### src/rtl/raymarch_pkg.sv
// Shared raymarcher definitions: frame geometry, colour packing and the
// dispatcher job/state types used by the raymarcher and display stages.
package raymarch_pkg;

  localparam int H_RES   = 640;
  localparam int V_RES   = 480;
  localparam int CORDW   = 10;
  localparam int COLOR_W = 10;
  localparam int ADDR_W  = 19;

  typedef enum logic [1:0] {
    IDLE  = 2'd0,
    ISSUE = 2'd1,
    DRAIN = 2'd2,
    DONE  = 2'd3
  } disp_state_e;

  typedef struct packed {
    logic [CORDW-1:0] x;
    logic [CORDW-1:0] y;
  } pix_job_t;

endpackage

### src/rtl/ray_pixel_dispatcher_fb_writeback.sv
// Result-to-framebuffer register stage: row-major address, range check and a
// one-cycle registered write port toward the M10K framebuffer.
module fb_writeback
  import raymarch_pkg::*;
#(
  parameter int H_ACTIVE = H_RES,
  parameter int V_ACTIVE = V_RES
) (
  input  logic               clk,
  input  logic               reset_n,
  input  logic               res_valid,
  input  logic [CORDW-1:0]   res_x,
  input  logic [CORDW-1:0]   res_y,
  input  logic [COLOR_W-1:0] res_color,
  output logic               out_of_range,
  output logic               fb_we,
  output logic [ADDR_W-1:0]  fb_addr,
  output logic [COLOR_W-1:0] fb_data
);

  localparam logic [ADDR_W-1:0] LINE_PITCH = ADDR_W'(H_ACTIVE);

  logic [ADDR_W-1:0]  addr_p0;
  logic               vld_p1;
  logic [ADDR_W-1:0]  addr_p1;
  logic [COLOR_W-1:0] data_p1;

  // Constant multiply; at 640 pixels per line this reduces to (y<<9)+(y<<7)+x.
  assign addr_p0      = ADDR_W'(res_y) * LINE_PITCH + ADDR_W'(res_x);
  assign out_of_range = (int'(res_x) >= H_ACTIVE) || (int'(res_y) >= V_ACTIVE);

  // p0 -> p1: registered framebuffer write
  always_ff @(posedge clk or negedge reset_n) begin
    if (!reset_n) begin
      vld_p1  <= 1'b0;
      addr_p1 <= '0;
      data_p1 <= '0;
    end else begin
      vld_p1 <= res_valid && !out_of_range;
      if (res_valid && !out_of_range) begin
        addr_p1 <= addr_p0;
        data_p1 <= res_color;
      end
    end
  end

  assign fb_we   = vld_p1;
  assign fb_addr = addr_p1;
  assign fb_data = data_p1;

endmodule

### src/rtl/ray_pixel_dispatcher.sv
// Raster-order pixel job issuer with credit-limited in-flight count, result
// writeback into the framebuffer and frame completion signalling.
module ray_pixel_dispatcher
  import raymarch_pkg::*;
#(
  parameter int H_ACTIVE     = H_RES,
  parameter int V_ACTIVE     = V_RES,
  parameter int MAX_INFLIGHT = 16
) (
  input  logic               clk,
  input  logic               reset_n,
  input  logic               frame_start,
  output logic               busy,
  output logic               frame_done,
  output logic [15:0]        frame_count,
  output logic               job_valid,
  input  logic               job_ready,
  output logic [CORDW-1:0]   job_x,
  output logic [CORDW-1:0]   job_y,
  input  logic               res_valid,
  output logic               res_ready,
  input  logic [CORDW-1:0]   res_x,
  input  logic [CORDW-1:0]   res_y,
  input  logic [COLOR_W-1:0] res_color,
  output logic               fb_we,
  output logic [ADDR_W-1:0]  fb_addr,
  output logic [COLOR_W-1:0] fb_data,
  output logic [1:0]         err
);

  localparam int               INF_W   = $clog2(MAX_INFLIGHT) + 1;
  localparam logic [INF_W-1:0] INF_MAX = INF_W'(MAX_INFLIGHT);
  localparam logic [CORDW-1:0] X_LAST  = CORDW'(H_ACTIVE - 1);
  localparam logic [CORDW-1:0] Y_LAST  = CORDW'(V_ACTIVE - 1);

  disp_state_e      state, state_nxt;
  pix_job_t         job_q, job_nxt;
  logic [INF_W-1:0] inflight, inflight_nxt;
  logic             job_hs, res_hs, last_pix, range_err;

  assign res_ready  = reset_n;
  assign res_hs     = res_valid && res_ready;
  assign job_hs     = job_valid && job_ready;
  assign last_pix   = (job_q.x == X_LAST) && (job_q.y == Y_LAST);
  assign busy       = (state == ISSUE) || (state == DRAIN);
  assign frame_done = (state == DONE);
  assign job_x      = job_q.x;
  assign job_y      = job_q.y;

  always_comb begin
    state_nxt    = state;
    job_nxt      = job_q;
    inflight_nxt = inflight;
    case (state)
      IDLE:    if (frame_start) begin
                 state_nxt = ISSUE;
                 job_nxt   = '0;
               end
      ISSUE:   if (job_hs && last_pix) state_nxt = DRAIN;
      DRAIN:   if (inflight == '0 && !res_hs) state_nxt = DONE;
      DONE:    state_nxt = IDLE;
      default: state_nxt = IDLE;
    endcase
    if (job_hs) begin
      if (job_q.x == X_LAST) begin
        job_nxt.x = '0;
        job_nxt.y = last_pix ? '0 : job_q.y + 1'b1;
      end else begin
        job_nxt.x = job_q.x + 1'b1;
      end
    end
    // Simultaneous issue and return cancel; a stray return never underflows.
    if (job_hs && !res_hs)
      inflight_nxt = inflight + 1'b1;
    else if (!job_hs && res_hs && inflight != '0)
      inflight_nxt = inflight - 1'b1;
  end

  // Offer is derived from next-cycle state/credit so it drops on the very
  // handshake that fills the last credit or issues the last pixel.
  always_ff @(posedge clk or negedge reset_n) begin
    if (!reset_n) begin
      state       <= IDLE;
      job_q       <= '0;
      inflight    <= '0;
      job_valid   <= 1'b0;
      frame_count <= '0;
      err         <= '0;
    end else begin
      state     <= state_nxt;
      job_q     <= job_nxt;
      inflight  <= inflight_nxt;
      job_valid <= (state_nxt == ISSUE) && (inflight_nxt < INF_MAX);
      if (state == DONE) frame_count <= frame_count + 16'd1;
      if (res_hs && range_err) err[0] <= 1'b1;
      if (res_hs && inflight == '0) err[1] <= 1'b1;
    end
  end

  fb_writeback #(
    .H_ACTIVE (H_ACTIVE),
    .V_ACTIVE (V_ACTIVE)
  ) u_fb_writeback (
    .clk          (clk),
    .reset_n      (reset_n),
    .res_valid    (res_hs),
    .res_x        (res_x),
    .res_y        (res_y),
    .res_color    (res_color),
    .out_of_range (range_err),
    .fb_we        (fb_we),
    .fb_addr      (fb_addr),
    .fb_data      (fb_data)
  );

endmodule

### config.mk
export PLATFORM = asap7
export DESIGN_NAME = ray_pixel_dispatcher
export DESIGN_NICKNAME = d
export VERILOG_FILES = /design/src/rtl/raymarch_pkg.sv /design/src/rtl/ray_pixel_dispatcher_fb_writeback.sv /design/src/rtl/ray_pixel_dispatcher.sv
export SDC_FILE = /design/constraint.sdc
export NUM_CORES = 1
export LEC_CHECK = 0
export ABC_AREA = 1
export BUFFER_PORTS_ARGS = -buffer_cell BUFx3_ASAP7_75t_R
export CELL_PAD_IN_SITES_DETAIL_PLACEMENT = 1
export CELL_PAD_IN_SITES_GLOBAL_PLACEMENT = 2
export CORE_MARGIN = 1
export CORE_UTILIZATION = 37
export CORNER = WC
export DETAILED_ROUTE_END_ITERATION = 10
export PLACE_DENSITY = 0.82
export SLEW_MARGIN = 40
export SYNTH_ARGS = -nofsm -noshare
export SYNTH_HDL_FRONTEND = slang
export SYNTH_SLANG_ARGS = --single-unit
### constraint.sdc
# times in ps, capacitances in fF
create_clock -name clk -period 717 [get_ports clk]
set_input_delay 143.4 -clock clk [delete_from_list [all_inputs] [get_ports clk]]
set_output_delay 143.4 -clock clk [all_outputs]
set_load 5 [all_outputs]
==> results of run 1 <==
[cell families (layout without fill, tap and decap cells)]
kind of cell / Yosys count / count (layout) / share of synthesized area, %
compound gates: 98 / 98 / 14.9
xor+xnor: 48 / 48 / 10.9
fa+ha+maj: 6 / 6 / 1.53
buf+inv: 139 / 246 / 9.91
flops: 76 / 76 / 40.9
other cells: 1 / 76 / 0.0621
simple gates: 162 / 162 / 21.8
[per-layer routing]
metal | share of wire (%) | vias to the layer above
M6 | 0 | 0
M4 | 5.8 | 73
M2 | 38 | 2607
M3 | 51 | 193
M1 | - | 1896
M7 | 0 | -
M5 | 4.9 | 0
[placed cells by master, fill, tap and decap left out, types with 9 or more instances in the layout]
| master | count |
|---|---|
| OAI21x1_ASAP7_75t_R | 17 |
| TIEHIx1_ASAP7_75t_R | 76 |
| INVx1_ASAP7_75t_R | 111 |
| BUFx4_ASAP7_75t_R | 9 |
| NOR2x1_ASAP7_75t_R | 57 |
| AOI21x1_ASAP7_75t_R | 11 |
| DFFASRHQNx1_ASAP7_75t_R | 76 |
| BUFx3_ASAP7_75t_R | 107 |
| NAND2x1_ASAP7_75t_R | 38 |
| INVx2_ASAP7_75t_R | 9 |
| AO21x1_ASAP7_75t_R | 42 |
| XOR2x2_ASAP7_75t_R | 45 |
| AO32x1_ASAP7_75t_R | 10 |
| AND3x1_ASAP7_75t_R | 15 |
| AND2x2_ASAP7_75t_R | 21 |
[worst max path at each step]
| stage | from | to | depth (start not counted) |
|---|---|---|---|
| 5_1_grt | job_x[0]$_DFFE_PN0P_ | job_y[1]$_DFF_PN0_ | 9 |
| 6_report | job_x[0]$_DFFE_PN0P_ | job_y[1]$_DFF_PN0_ | 9 |
| 2_1_floorplan | res_y[4] | u_fb_writeback.fb_addr[16]$_DFFE_PN0P_ | 11 |
| 4_1_cts | job_x[0]$_DFFE_PN0P_ | job_y[1]$_DFF_PN0_ | 9 |
| 3_3_place_gp | res_y[2] | u_fb_writeback.fb_addr[16]$_DFFE_PN0P_ | 13 |
| 3_5_place_dp | res_y[2] | u_fb_writeback.fb_addr[16]$_DFFE_PN0P_ | 13 |
[cells in the mapped netlist, types with 7 or more instances]
| cell type | instances |
|---|---|
| AND3x1_ASAP7_75t_R | 15 |
| AO32x1_ASAP7_75t_R | 10 |
| BUFx2_ASAP7_75t_R | 16 |
| NAND2x1_ASAP7_75t_R | 38 |
| INVx1_ASAP7_75t_R | 111 |
| DFFASRHQNx1_ASAP7_75t_R | 76 |
| OA21x2_ASAP7_75t_R | 7 |
| XOR2x2_ASAP7_75t_R | 45 |
| OAI21x1_ASAP7_75t_R | 17 |
| AO21x1_ASAP7_75t_R | 42 |
| INVx2_ASAP7_75t_R | 9 |
| AOI21x1_ASAP7_75t_R | 11 |
| AND2x2_ASAP7_75t_R | 21 |
| OR3x1_ASAP7_75t_R | 7 |
| NOR2x1_ASAP7_75t_R | 57 |
[layout make-up]
class,instances,area share (%)
Clock inverter,1,0.101
Clock buffer,13,1.67
Timing Repair Buffer,112,11.5
Multi-Input combinational cell,314,40.0
Sequential cell,76,33.3
Inverter,120,6.22
Tap cell,100,3.37
Tie cell,76,3.84
[worst max-delay path, delay by kind of cell (launching register included)]
family / cells / cell delay [ps]
flops: 1 / 126
buf+inv: 1 / 71
compound gates: 1 / 22
simple gates: 7 / 362
[per-stage QoR]
step / instances / setup slack [ps] / area [um2] / total power (W)
finish: 812 / 103 / 86.5 / 0.000312
global route: 812 / 84.8 / 86.5 / 0.000324
CTS: 812 / 108 / 86.5 / 0.000315
detailed placement: 798 / 44.9 / 85.0 / 0.000254
global placement: 796 / 52.6 / 84.7 / 0.000252
floorplan: 605 / 82.8 / 73.7 / 0.000219
[sequential cells by signal, summed over array words and instances (netlist names)]
| name | cells |
|---|---|
| job_valid | 1 |
| u_fb_writeback.fb_we | 1 |
| u_fb_writeback.fb_data | 10 |
| inflight | 5 |
| job_y | 10 |
| err | 2 |
| u_fb_writeback.fb_addr | 19 |
| job_x | 10 |
| state | 2 |
| frame_count | 16 |
[power by group]
part	total, W	internal, W	switching, W
sequential	0.000112	0.0000991	0.0000131
combinational	0.000139	0.0000602	0.0000777
clock	0.0000609	0.0000285	0.0000323
total	0.000312	0.000188	0.000123
==> results.toml, run 1 <==
[die]
fp.coreArea_um2 = 186
die_width_um = 15.8
initial_utilization_pct = 37.9
fp-row-count = 50
ios = 107
design.die.area_um2 = 250
dieHeight_um = 15.8

[synthesis]
yosys_register_bits = 76
yosysWarningCount = 1
synthFlopType = "DFFASRHQNx1_ASAP7_75t_R"
synthesis.area_um2 = 70.5
yosysSeqAreaShare_pct = 40.9
post_synthesis_cell_count = 530
ys_async_sr_fraction_pct = 100
synth_area_leaders = "DFFASRHQNx1_ASAP7_75t_R 41%, XOR2x2_ASAP7_75t_R 10%, NOR2x1_ASAP7_75t_R 7.1%, INVx1_ASAP7_75t_R 6.9%, AO21x1_ASAP7_75t_R 5.2%"
postSynthAreaPerCell_um2 = 0.133
cell_type_with_the_highest_aggregate_area_in_the_netlist = "DFFASRHQNx1_ASAP7_75t_R"
share_of_the_synthesized_area_in_the_top_cell_type_pct = 40.9
number_of_unique_standard_cell_types_used_by_synthesis = 34

[finish]
multi_input_area_um2 = 34.6
postLayoutCoreUtil_pct = 46.5
post_route_cells_drive_above_1_share_pct = 31.7
areaGrowthSynthToFinish_pct = 22.8
area.sequential_um2 = 28.8
design.final.nets = 748
antenna_cells = 0
fillCellCount = 1244

[cts]
cts.sink_count = 76
worst_setup_hold_path_clk_slew_ps = 36
cts.repair_timing.setup_buffer_count = 0
tritoncts_clock_tree = "built"
cts_max_level = 3
cts_inserted_buffers = 9
worstSkewPairLatency_ps = 92
max-clock-path-buffers = 2
ctsHoldBuffers = 0
root_buffer = "BUFx4_ASAP7_75t_R"
cts.repair.resized = 0

[timing]
max_clock_skew_ps = 7.42
slew-limit-headroom_pct = 53.3
setup_viol = 0
peak_freq_ghz = 1.63
min_period_ps = 614
worst_slew_pin_slew_ps = 149
final_hold_viol_count = 0
final.hold.worst_slack_ps = 51.4
timing_max_transition_violations_final = 0
period_share_pct = 85.7
total_negative_setup_slack_ps = 0
setup_repair_after_global_routing_missed_its_margin = "false"

[pwr]
worst_vdd_rail_ir_drop_mv = 0.899
power-per-cell-area_mw_per_mm2 = 3600
leakagePower_nw = 910

[placement]
post-dp-hpwl_um = 1150
place.gp.congestion = 0.536
count_of_input_and_output_buffers = 106

[flow_run]
max_cap_check_violation_count = 0

[routing]
vias = 4769
routed-wl-m3_um = 705
drt_drc_violations_left = 0
drt-initial-drc-count = 57
routedLengthm2_um = 518
detailedRoute.firstPassIterationCount = 4
ant_nets = 0
totalWireLength_um = 1370
detail_route.vias_per_cell = 5.87
detailroute.wirelength.m4_um = 79
avgRoutedWirePerCell_um = 1.69

[min_path]
worstHoldPathType = "in -> async"

[critical_path]
timing.critical_path.mode_cell = "AND3x1_ASAP7_75t_R"
kind_of_capture_point_of_the_worst_setup_path = "flip-flop"
ff2ff_setup_slack_ps = 103
cp_cell_sequence = "NOR2x2, AND3x1, AND3x1, AND2x2, NAND2x2, NOR2x1, INVx1, OR3x1, OAI22x1"
max_incr_delay_on_cp_ps = 126
worst-path-max-fanout = 11
cp-start-kind = "flip-flop"
critical_path_required_ps = 778
worst_r2r_path_depth = 9
crit_type = "reg -> reg"
worst_r2r_startpoint = "job_x[0]$_DFFE_PN0P_"
r2r_end = "job_y[1]$_DFF_PN0_"
critical_path_arrival_ps = 675
cp_max_delay_cell = "DFFASRHQNx1_ASAP7_75t_R"

[grt]
grt_first_pass_wirelength_um = 2250
grt_overflow_total = 0
gr-usage-m2_pct = 14.6
global_route.usage.m3_pct = 14.7
most_crowded_layer_gr = "M3"
grt_use_total_pct = 6.89
m4_usage_pct = 1.46
vias_in_the_first_global_route = 4877
grt_start_max_net_pins = 46

[status]
status = "finished clean"
Note: power is estimated with default switching activity, not from simulation.
==> run 2: changes to the inputs <==
--- a/config.mk
+++ b/config.mk
@@ -9,11 +9,11 @@
 export BUFFER_PORTS_ARGS = -buffer_cell BUFx3_ASAP7_75t_R
 export CELL_PAD_IN_SITES_DETAIL_PLACEMENT = 1
 export CELL_PAD_IN_SITES_GLOBAL_PLACEMENT = 2
-export CORE_MARGIN = 1
-export CORE_UTILIZATION = 37
+export CORE_MARGIN = 3
+export CORE_UTILIZATION = 39
 export CORNER = WC
 export DETAILED_ROUTE_END_ITERATION = 10
-export PLACE_DENSITY = 0.82
+export PLACE_DENSITY = 0.86
 export SLEW_MARGIN = 40
 export SYNTH_ARGS = -nofsm -noshare
 export SYNTH_HDL_FRONTEND = slang
==> constraint.sdc (replaced) <==
# times in ps, capacitances in fF
create_clock -name clk -period 740 [get_ports clk]
set_input_delay 148 -clock clk [delete_from_list [all_inputs] [get_ports clk]]
set_output_delay 148 -clock clk [all_outputs]
set_load 5 [all_outputs]
==> results.toml, run 2 (synthesis gave the netlist of run 1 again) <==
[routing]
detailedRoute.firstPassIterationCount = 4
routedLengthm2_um = 558
totalWireLength_um = 1620
ant_nets = 0
detailroute.wirelength.m4_um = 143
drt-initial-drc-count = 90
drt_drc_violations_left = 0
routed-wl-m3_um = 832
avgRoutedWirePerCell_um = 2.00
vias = 4799
detail_route.vias_per_cell = 5.92

[cts]
cts.repair_timing.setup_buffer_count = 0
cts_inserted_buffers = 9
root_buffer = "BUFx4_ASAP7_75t_R"
ctsHoldBuffers = 0
cts.repair.resized = 0
max-clock-path-buffers = 2
worst_setup_hold_path_clk_slew_ps = 36
cts.sink_count = 76
cts_max_level = 3
worstSkewPairLatency_ps = 93
tritoncts_clock_tree = "built"

[die]
initial_utilization_pct = 40.6
fp-row-count = 48
dieHeight_um = 19.4
design.die.area_um2 = 378
die_width_um = 19.4
fp.coreArea_um2 = 174
ios = 107

[status]
status = "finished clean"

[timing]
peak_freq_ghz = 1.63
final.setup.worst_slack_ps = 128
timing_max_transition_violations_final = 0
period_share_pct = 82.7
min_period_ps = 612
setup_repair_after_global_routing_missed_its_margin = "false"
max_clock_skew_ps = 6.90
final_hold_viol_count = 0
setup_viol = 0
total_negative_setup_slack_ps = 0
slew-limit-headroom_pct = 54.7
worst_slew_pin_slew_ps = 145

[grt]
grt_first_pass_wirelength_um = 2550
vias_in_the_first_global_route = 4915
grt_overflow_total = 0
grt_start_max_net_pins = 77
grt_use_total_pct = 5.18

[finish]
antenna_cells = 0
postLayoutCoreUtil_pct = 50.5
post_route_cells_drive_above_1_share_pct = 32.0
mostFrequentLayoutCells = "111 x INVx1_ASAP7_75t_R, 106 x BUFx3_ASAP7_75t_R, 76 x DFFASRHQNx1_ASAP7_75t_R, 76 x TIEHIx1_ASAP7_75t_R, 57 x NOR2x1_ASAP7_75t_R"
areaGrowthSynthToFinish_pct = 24.3
largest_register_ffs = 19
most_common_cell_after_layout_fill_and_taps_aside = "INVx1_ASAP7_75t_R"
design.final.nets = 749

[critical_path]
max_incr_delay_on_cp_ps = 125
critical_path_arrival_ps = 668
critical_path_required_ps = 796
cp-start-kind = "flip-flop"
crit_type = "reg -> reg"
kind_of_capture_point_of_the_worst_setup_path = "flip-flop"
cp_max_delay_cell = "DFFASRHQNx1_ASAP7_75t_R"
crit_family = "simple AND/OR/NAND/NOR gates"
cp_cell_sequence = "NOR2x2, AND3x1, AND3x1, AND2x2, NAND2x2, NOR2x1, INVx1, OA21x2, AOI211x1"
worstPathBufferInverterCount = 1
timing.critical_path.mode_cell = "AND3x1_ASAP7_75t_R"
worst-path-max-fanout = 11

[placement]
placement.setup.worst_slack_ps = 56.1
post-dp-hpwl_um = 1340
place.gp.congestion = 0.546
count_of_input_and_output_buffers = 106

[min_path]
worstHoldPathType = "in -> async"

[pwr]
worst_vdd_rail_ir_drop_mv = 1.04
power-per-cell-area_mw_per_mm2 = 3560
leakagePower_nw = 948

[flow_run]
max_cap_check_violation_count = 0
-- run 2: path summary, 6_finish.rpt --
| path | slack [ps] | depth (start not counted) | from | to |
|---|---|---|---|---|
| max | 128 | 9 | job_x[0]$_DFFE_PN0P_ | job_y[9]$_DFF_PN0_ |
| min | 77 | 2 | reset_n | job_y[1]$_DFF_PN0_ |
| max reg2reg | 128 | 9 | job_x[0]$_DFFE_PN0P_ | job_y[9]$_DFF_PN0_ |
| min reg2reg | 84 | 1 | u_fb_writeback.fb_addr[16]$_DFFE_PN0P_ | u_fb_writeback.fb_addr[16]$_DFFE_PN0P_ |
| max in group asynchronous | 527 | 4 | reset_n | u_fb_writeback.fb_we$_DFF_PN0_ |
| min in group clk | 79 | 2 | res_color[1] | u_fb_writeback.fb_data[1]$_DFFE_PN0P_ |
-- run 2: metrics by stage --
step	std cells	hold WS, ps	power [W]	cell area (um2)
final	811	76.6	0.000312	87.6
after global routing	811	69.7	0.000326	87.6
after CTS	807	74.5	0.000315	86.4
after detailed placement	791	83.2	0.000248	84.5
after global placement	791	83.3	0.000245	84.5
after floorplan	605	79.0	0.000212	73.7
-- run 2: cell type report --
type	count	area, um2
Clock inverter	2	0.175
Inverter	120	5.38
Timing Repair Buffer	113	10.8
Tap cell	96	2.80
Clock buffer	14	1.72
Tie cell	76	3.32
Fill cell	1225	86.0
Multi-Input combinational cell	314	34.6
Sequential cell	76	28.8
-- run 2: power breakdown --
| group | internal, W | switching, W | total (W) |
|---|---|---|---|
| logic | 0.0000591 | 0.0000765 | 0.000136 |
| clock network | 0.0000342 | 0.0000328 | 0.0000670 |
| registers | 0.0000959 | 0.0000126 | 0.000109 |
-- run 2: routing by layer --
metal | up-vias | track usage, % | part of all wire [%]
M1 | 1899 | - | -
M2 | 2615 | 9.70 | 34
M3 | 208 | 11.1 | 51
M4 | 75 | 2.17 | 8.8
M5 | 2 | 2.20 | 5.4
M6 | 0 | 0 | 0
M7 | - | 0 | 0
==> run 3: changes to the inputs <==
--- a/config.mk
+++ b/config.mk
@@ -10,10 +10,10 @@
 export CELL_PAD_IN_SITES_DETAIL_PLACEMENT = 1
 export CELL_PAD_IN_SITES_GLOBAL_PLACEMENT = 2
 export CORE_MARGIN = 3
-export CORE_UTILIZATION = 39
+export CORE_UTILIZATION = 33
 export CORNER = WC
 export DETAILED_ROUTE_END_ITERATION = 10
-export PLACE_DENSITY = 0.86
+export PLACE_DENSITY = 0.77
 export SLEW_MARGIN = 40
 export SYNTH_ARGS = -nofsm -noshare
 export SYNTH_HDL_FRONTEND = slang
==> constraint.sdc (replaced) <==
# times in ps, capacitances in fF
create_clock -name clk -period 530 [get_ports clk]
set_input_delay 106 -clock clk [delete_from_list [all_inputs] [get_ports clk]]
set_output_delay 106 -clock clk [all_outputs]
set_load 5 [all_outputs]
==> results.toml, run 3 (synthesis gave the netlist of run 1 again) <==
[status]
status = "finished clean"

[cts]
cts_max_level = 3
cts_inserted_buffers = 9
max-clock-path-buffers = 2
root_buffer = "BUFx4_ASAP7_75t_R"
tritoncts_clock_tree = "built"
worst_setup_hold_path_clk_slew_ps = 36
worstSkewPairLatency_ps = 93
cts.sink_count = 76

[timing]
setup_viol = 0
setup_repair_after_global_routing_missed_its_margin = "false"
period_share_pct = 95.6
min_period_ps = 507
final_hold_viol_count = 0
worst_slew_pin_slew_ps = 134
total_negative_setup_slack_ps = 0
max_clock_skew_ps = 6.35
slew-limit-headroom_pct = 58.1
timing_max_transition_violations_final = 0
peak_freq_ghz = 1.97

[routing]
totalWireLength_um = 1640
detail_route.vias_per_cell = 5.73
drt_drc_violations_left = 0
drt-initial-drc-count = 109
detailedRoute.firstPassIterationCount = 3
avgRoutedWirePerCell_um = 1.92
ant_nets = 0
vias = 4891

[placement]
post-dp-hpwl_um = 1380
count_of_input_and_output_buffers = 106
place.gp.congestion = 0.516

[pwr]
worst_vdd_rail_ir_drop_mv = 1.57
net-switching-power_w = 0.000172
leakagePower_nw = 977
pwr-share-comb_pct = 45.6
power_switching_share_pct = 39.6
power.total_w = 0.000435
power.share.clock_pct = 19.6
seq_power_share_pct = 34.8
power.internal_w = 0.000262
power-per-cell-area_mw_per_mm2 = 4830

[critical_path]
critical_path_arrival_ps = 571
kind_of_capture_point_of_the_worst_setup_path = "flip-flop"
cp-start-kind = "flip-flop"
worst_r2r_startpoint = "state[1]$_DFF_PN0_"
max_incr_delay_on_cp_ps = 125
cp_max_delay_cell = "DFFASRHQNx1_ASAP7_75t_R"
critical_path_required_ps = 594
r2r_end = "frame_count[12]$_DFFE_PN0P_"
worst-path-max-fanout = 4
ff2ff_setup_slack_ps = 23
crit_type = "reg -> reg"
worst_r2r_path_depth = 12
cp_cell_sequence = "NOR2x2, NAND2x2, NOR2x2, AND3x2, NAND2x2, NOR2x2, NAND2x2, NOR2x1, NAND2x1, NOR2x1, NAND2x1, XOR2x2"

[finish]
mostFrequentLayoutCells = "109 x BUFx3_ASAP7_75t_R, 108 x INVx1_ASAP7_75t_R, 76 x DFFASRHQNx1_ASAP7_75t_R, 76 x TIEHIx1_ASAP7_75t_R, 55 x NOR2x1_ASAP7_75t_R"
largest_register_ffs = 19
design.final.nets = 783
postLayoutCoreUtil_pct = 43.2
antenna_cells = 0
most_common_cell_after_layout_fill_and_taps_aside = "BUFx3_ASAP7_75t_R"
areaGrowthSynthToFinish_pct = 27.9
post_route_cells_drive_above_1_share_pct = 35.8

[die]
ios = 107
dieHeight_um = 20.6
fp.coreArea_um2 = 209
initial_utilization_pct = 33.8
fp-row-count = 53
die_width_um = 20.6
design.die.area_um2 = 425

[grt]
vias_in_the_first_global_route = 4979
grt_use_total_pct = 4.70
grt_start_max_net_pins = 76
grt_first_pass_wirelength_um = 2590
grt_overflow_total = 0

[flow_run]
max_cap_check_violation_count = 0

[min_path]
worstHoldPathType = "in -> async"
## run 3: power by group through the flow
| stage | sequential, W | combinational [W] | clock, W |
|---|---|---|---|
| floorplan | 0.000153 | 0.000144 | 0 |
| finish | 0.000151 | 0.000198 | 0.0000855 |
| CTS | 0.000152 | 0.000198 | 0.0000886 |
| detailed placement | 0.000155 | 0.000198 | 0 |
| global placement | 0.000154 | 0.000194 | 0 |
| global route | 0.000153 | 0.000210 | 0.0000927 |
## run 3: cell type report
class	instances	area (um2)
Tap cell	106	3.09
Multi-Input combinational cell	314	34.8
Timing Repair Buffer	147	12.9
Tie cell	76	3.32
Inverter	120	5.42
Clock buffer	12	1.40
Clock inverter	3	0.233
Sequential cell	76	28.8
Fill cell	1371	119
## run 3: timing repair
action / CTS / global route
endpoints found under the hold margin: 1 / 0
hold buffers: 1 / 0
setup buffers: 0 / 4
gates resized for setup: 2 / 1
setup endpoints to repair: 6 / 3
## run 3: how the worst max path moves through the flow
stage                               startpoint                                      to  slack [ps]  depth (start not counted)
after floorplan                       res_y[4]  u_fb_writeback.fb_addr[17]$_DFFE_PN0P_         -44                         11
after global placement                res_y[2]  u_fb_writeback.fb_addr[17]$_DFFE_PN0P_         -41                         13
after detailed placement              res_y[2]  u_fb_writeback.fb_addr[16]$_DFFE_PN0P_         -57                         13
after CTS                 job_x[1]$_DFFE_PN0P_                      job_y[3]$_DFF_PN0_          12                         10
after global routing        state[0]$_DFF_PN0_             frame_count[12]$_DFFE_PN0P_           2                         12
final                       state[1]$_DFF_PN0_             frame_count[12]$_DFFE_PN0P_          23                         12
## run 3: layer usage
layer  GRT usage, %  wire [um]  share of wire, %  vias up
M7                0          0                 0        -
M6                0          0                 0        0
M5             2.16         97               5.9        2
M4             1.83        129               7.9       76
M3             9.48        800                49      176
M2             9.43        607                37     2671
M1                -          -                 -     1966
## run 3: per-stage QoR
step                area [um2]  hold slack, ps  setup WS (ps)  cells
global route              90.1            15.4           1.93    854
floorplan                 74.0            77.8          -43.6    605
finish                    90.1            23.0           23.4    854
CTS                       89.1            20.1           12.4    848
global placement          87.3            83.2          -41.4    832
detailed placement        87.3            85.2          -57.4    832
## run 3: worst max-delay path: cells and delay by family (launching register included)
| family | cells | cell delay [ps] |
|---|---|---|
| and+or+nand+nor | 11 | 301 |
| xor gates and xnor gates | 1 | 50 |
| DFF | 1 | 125 |
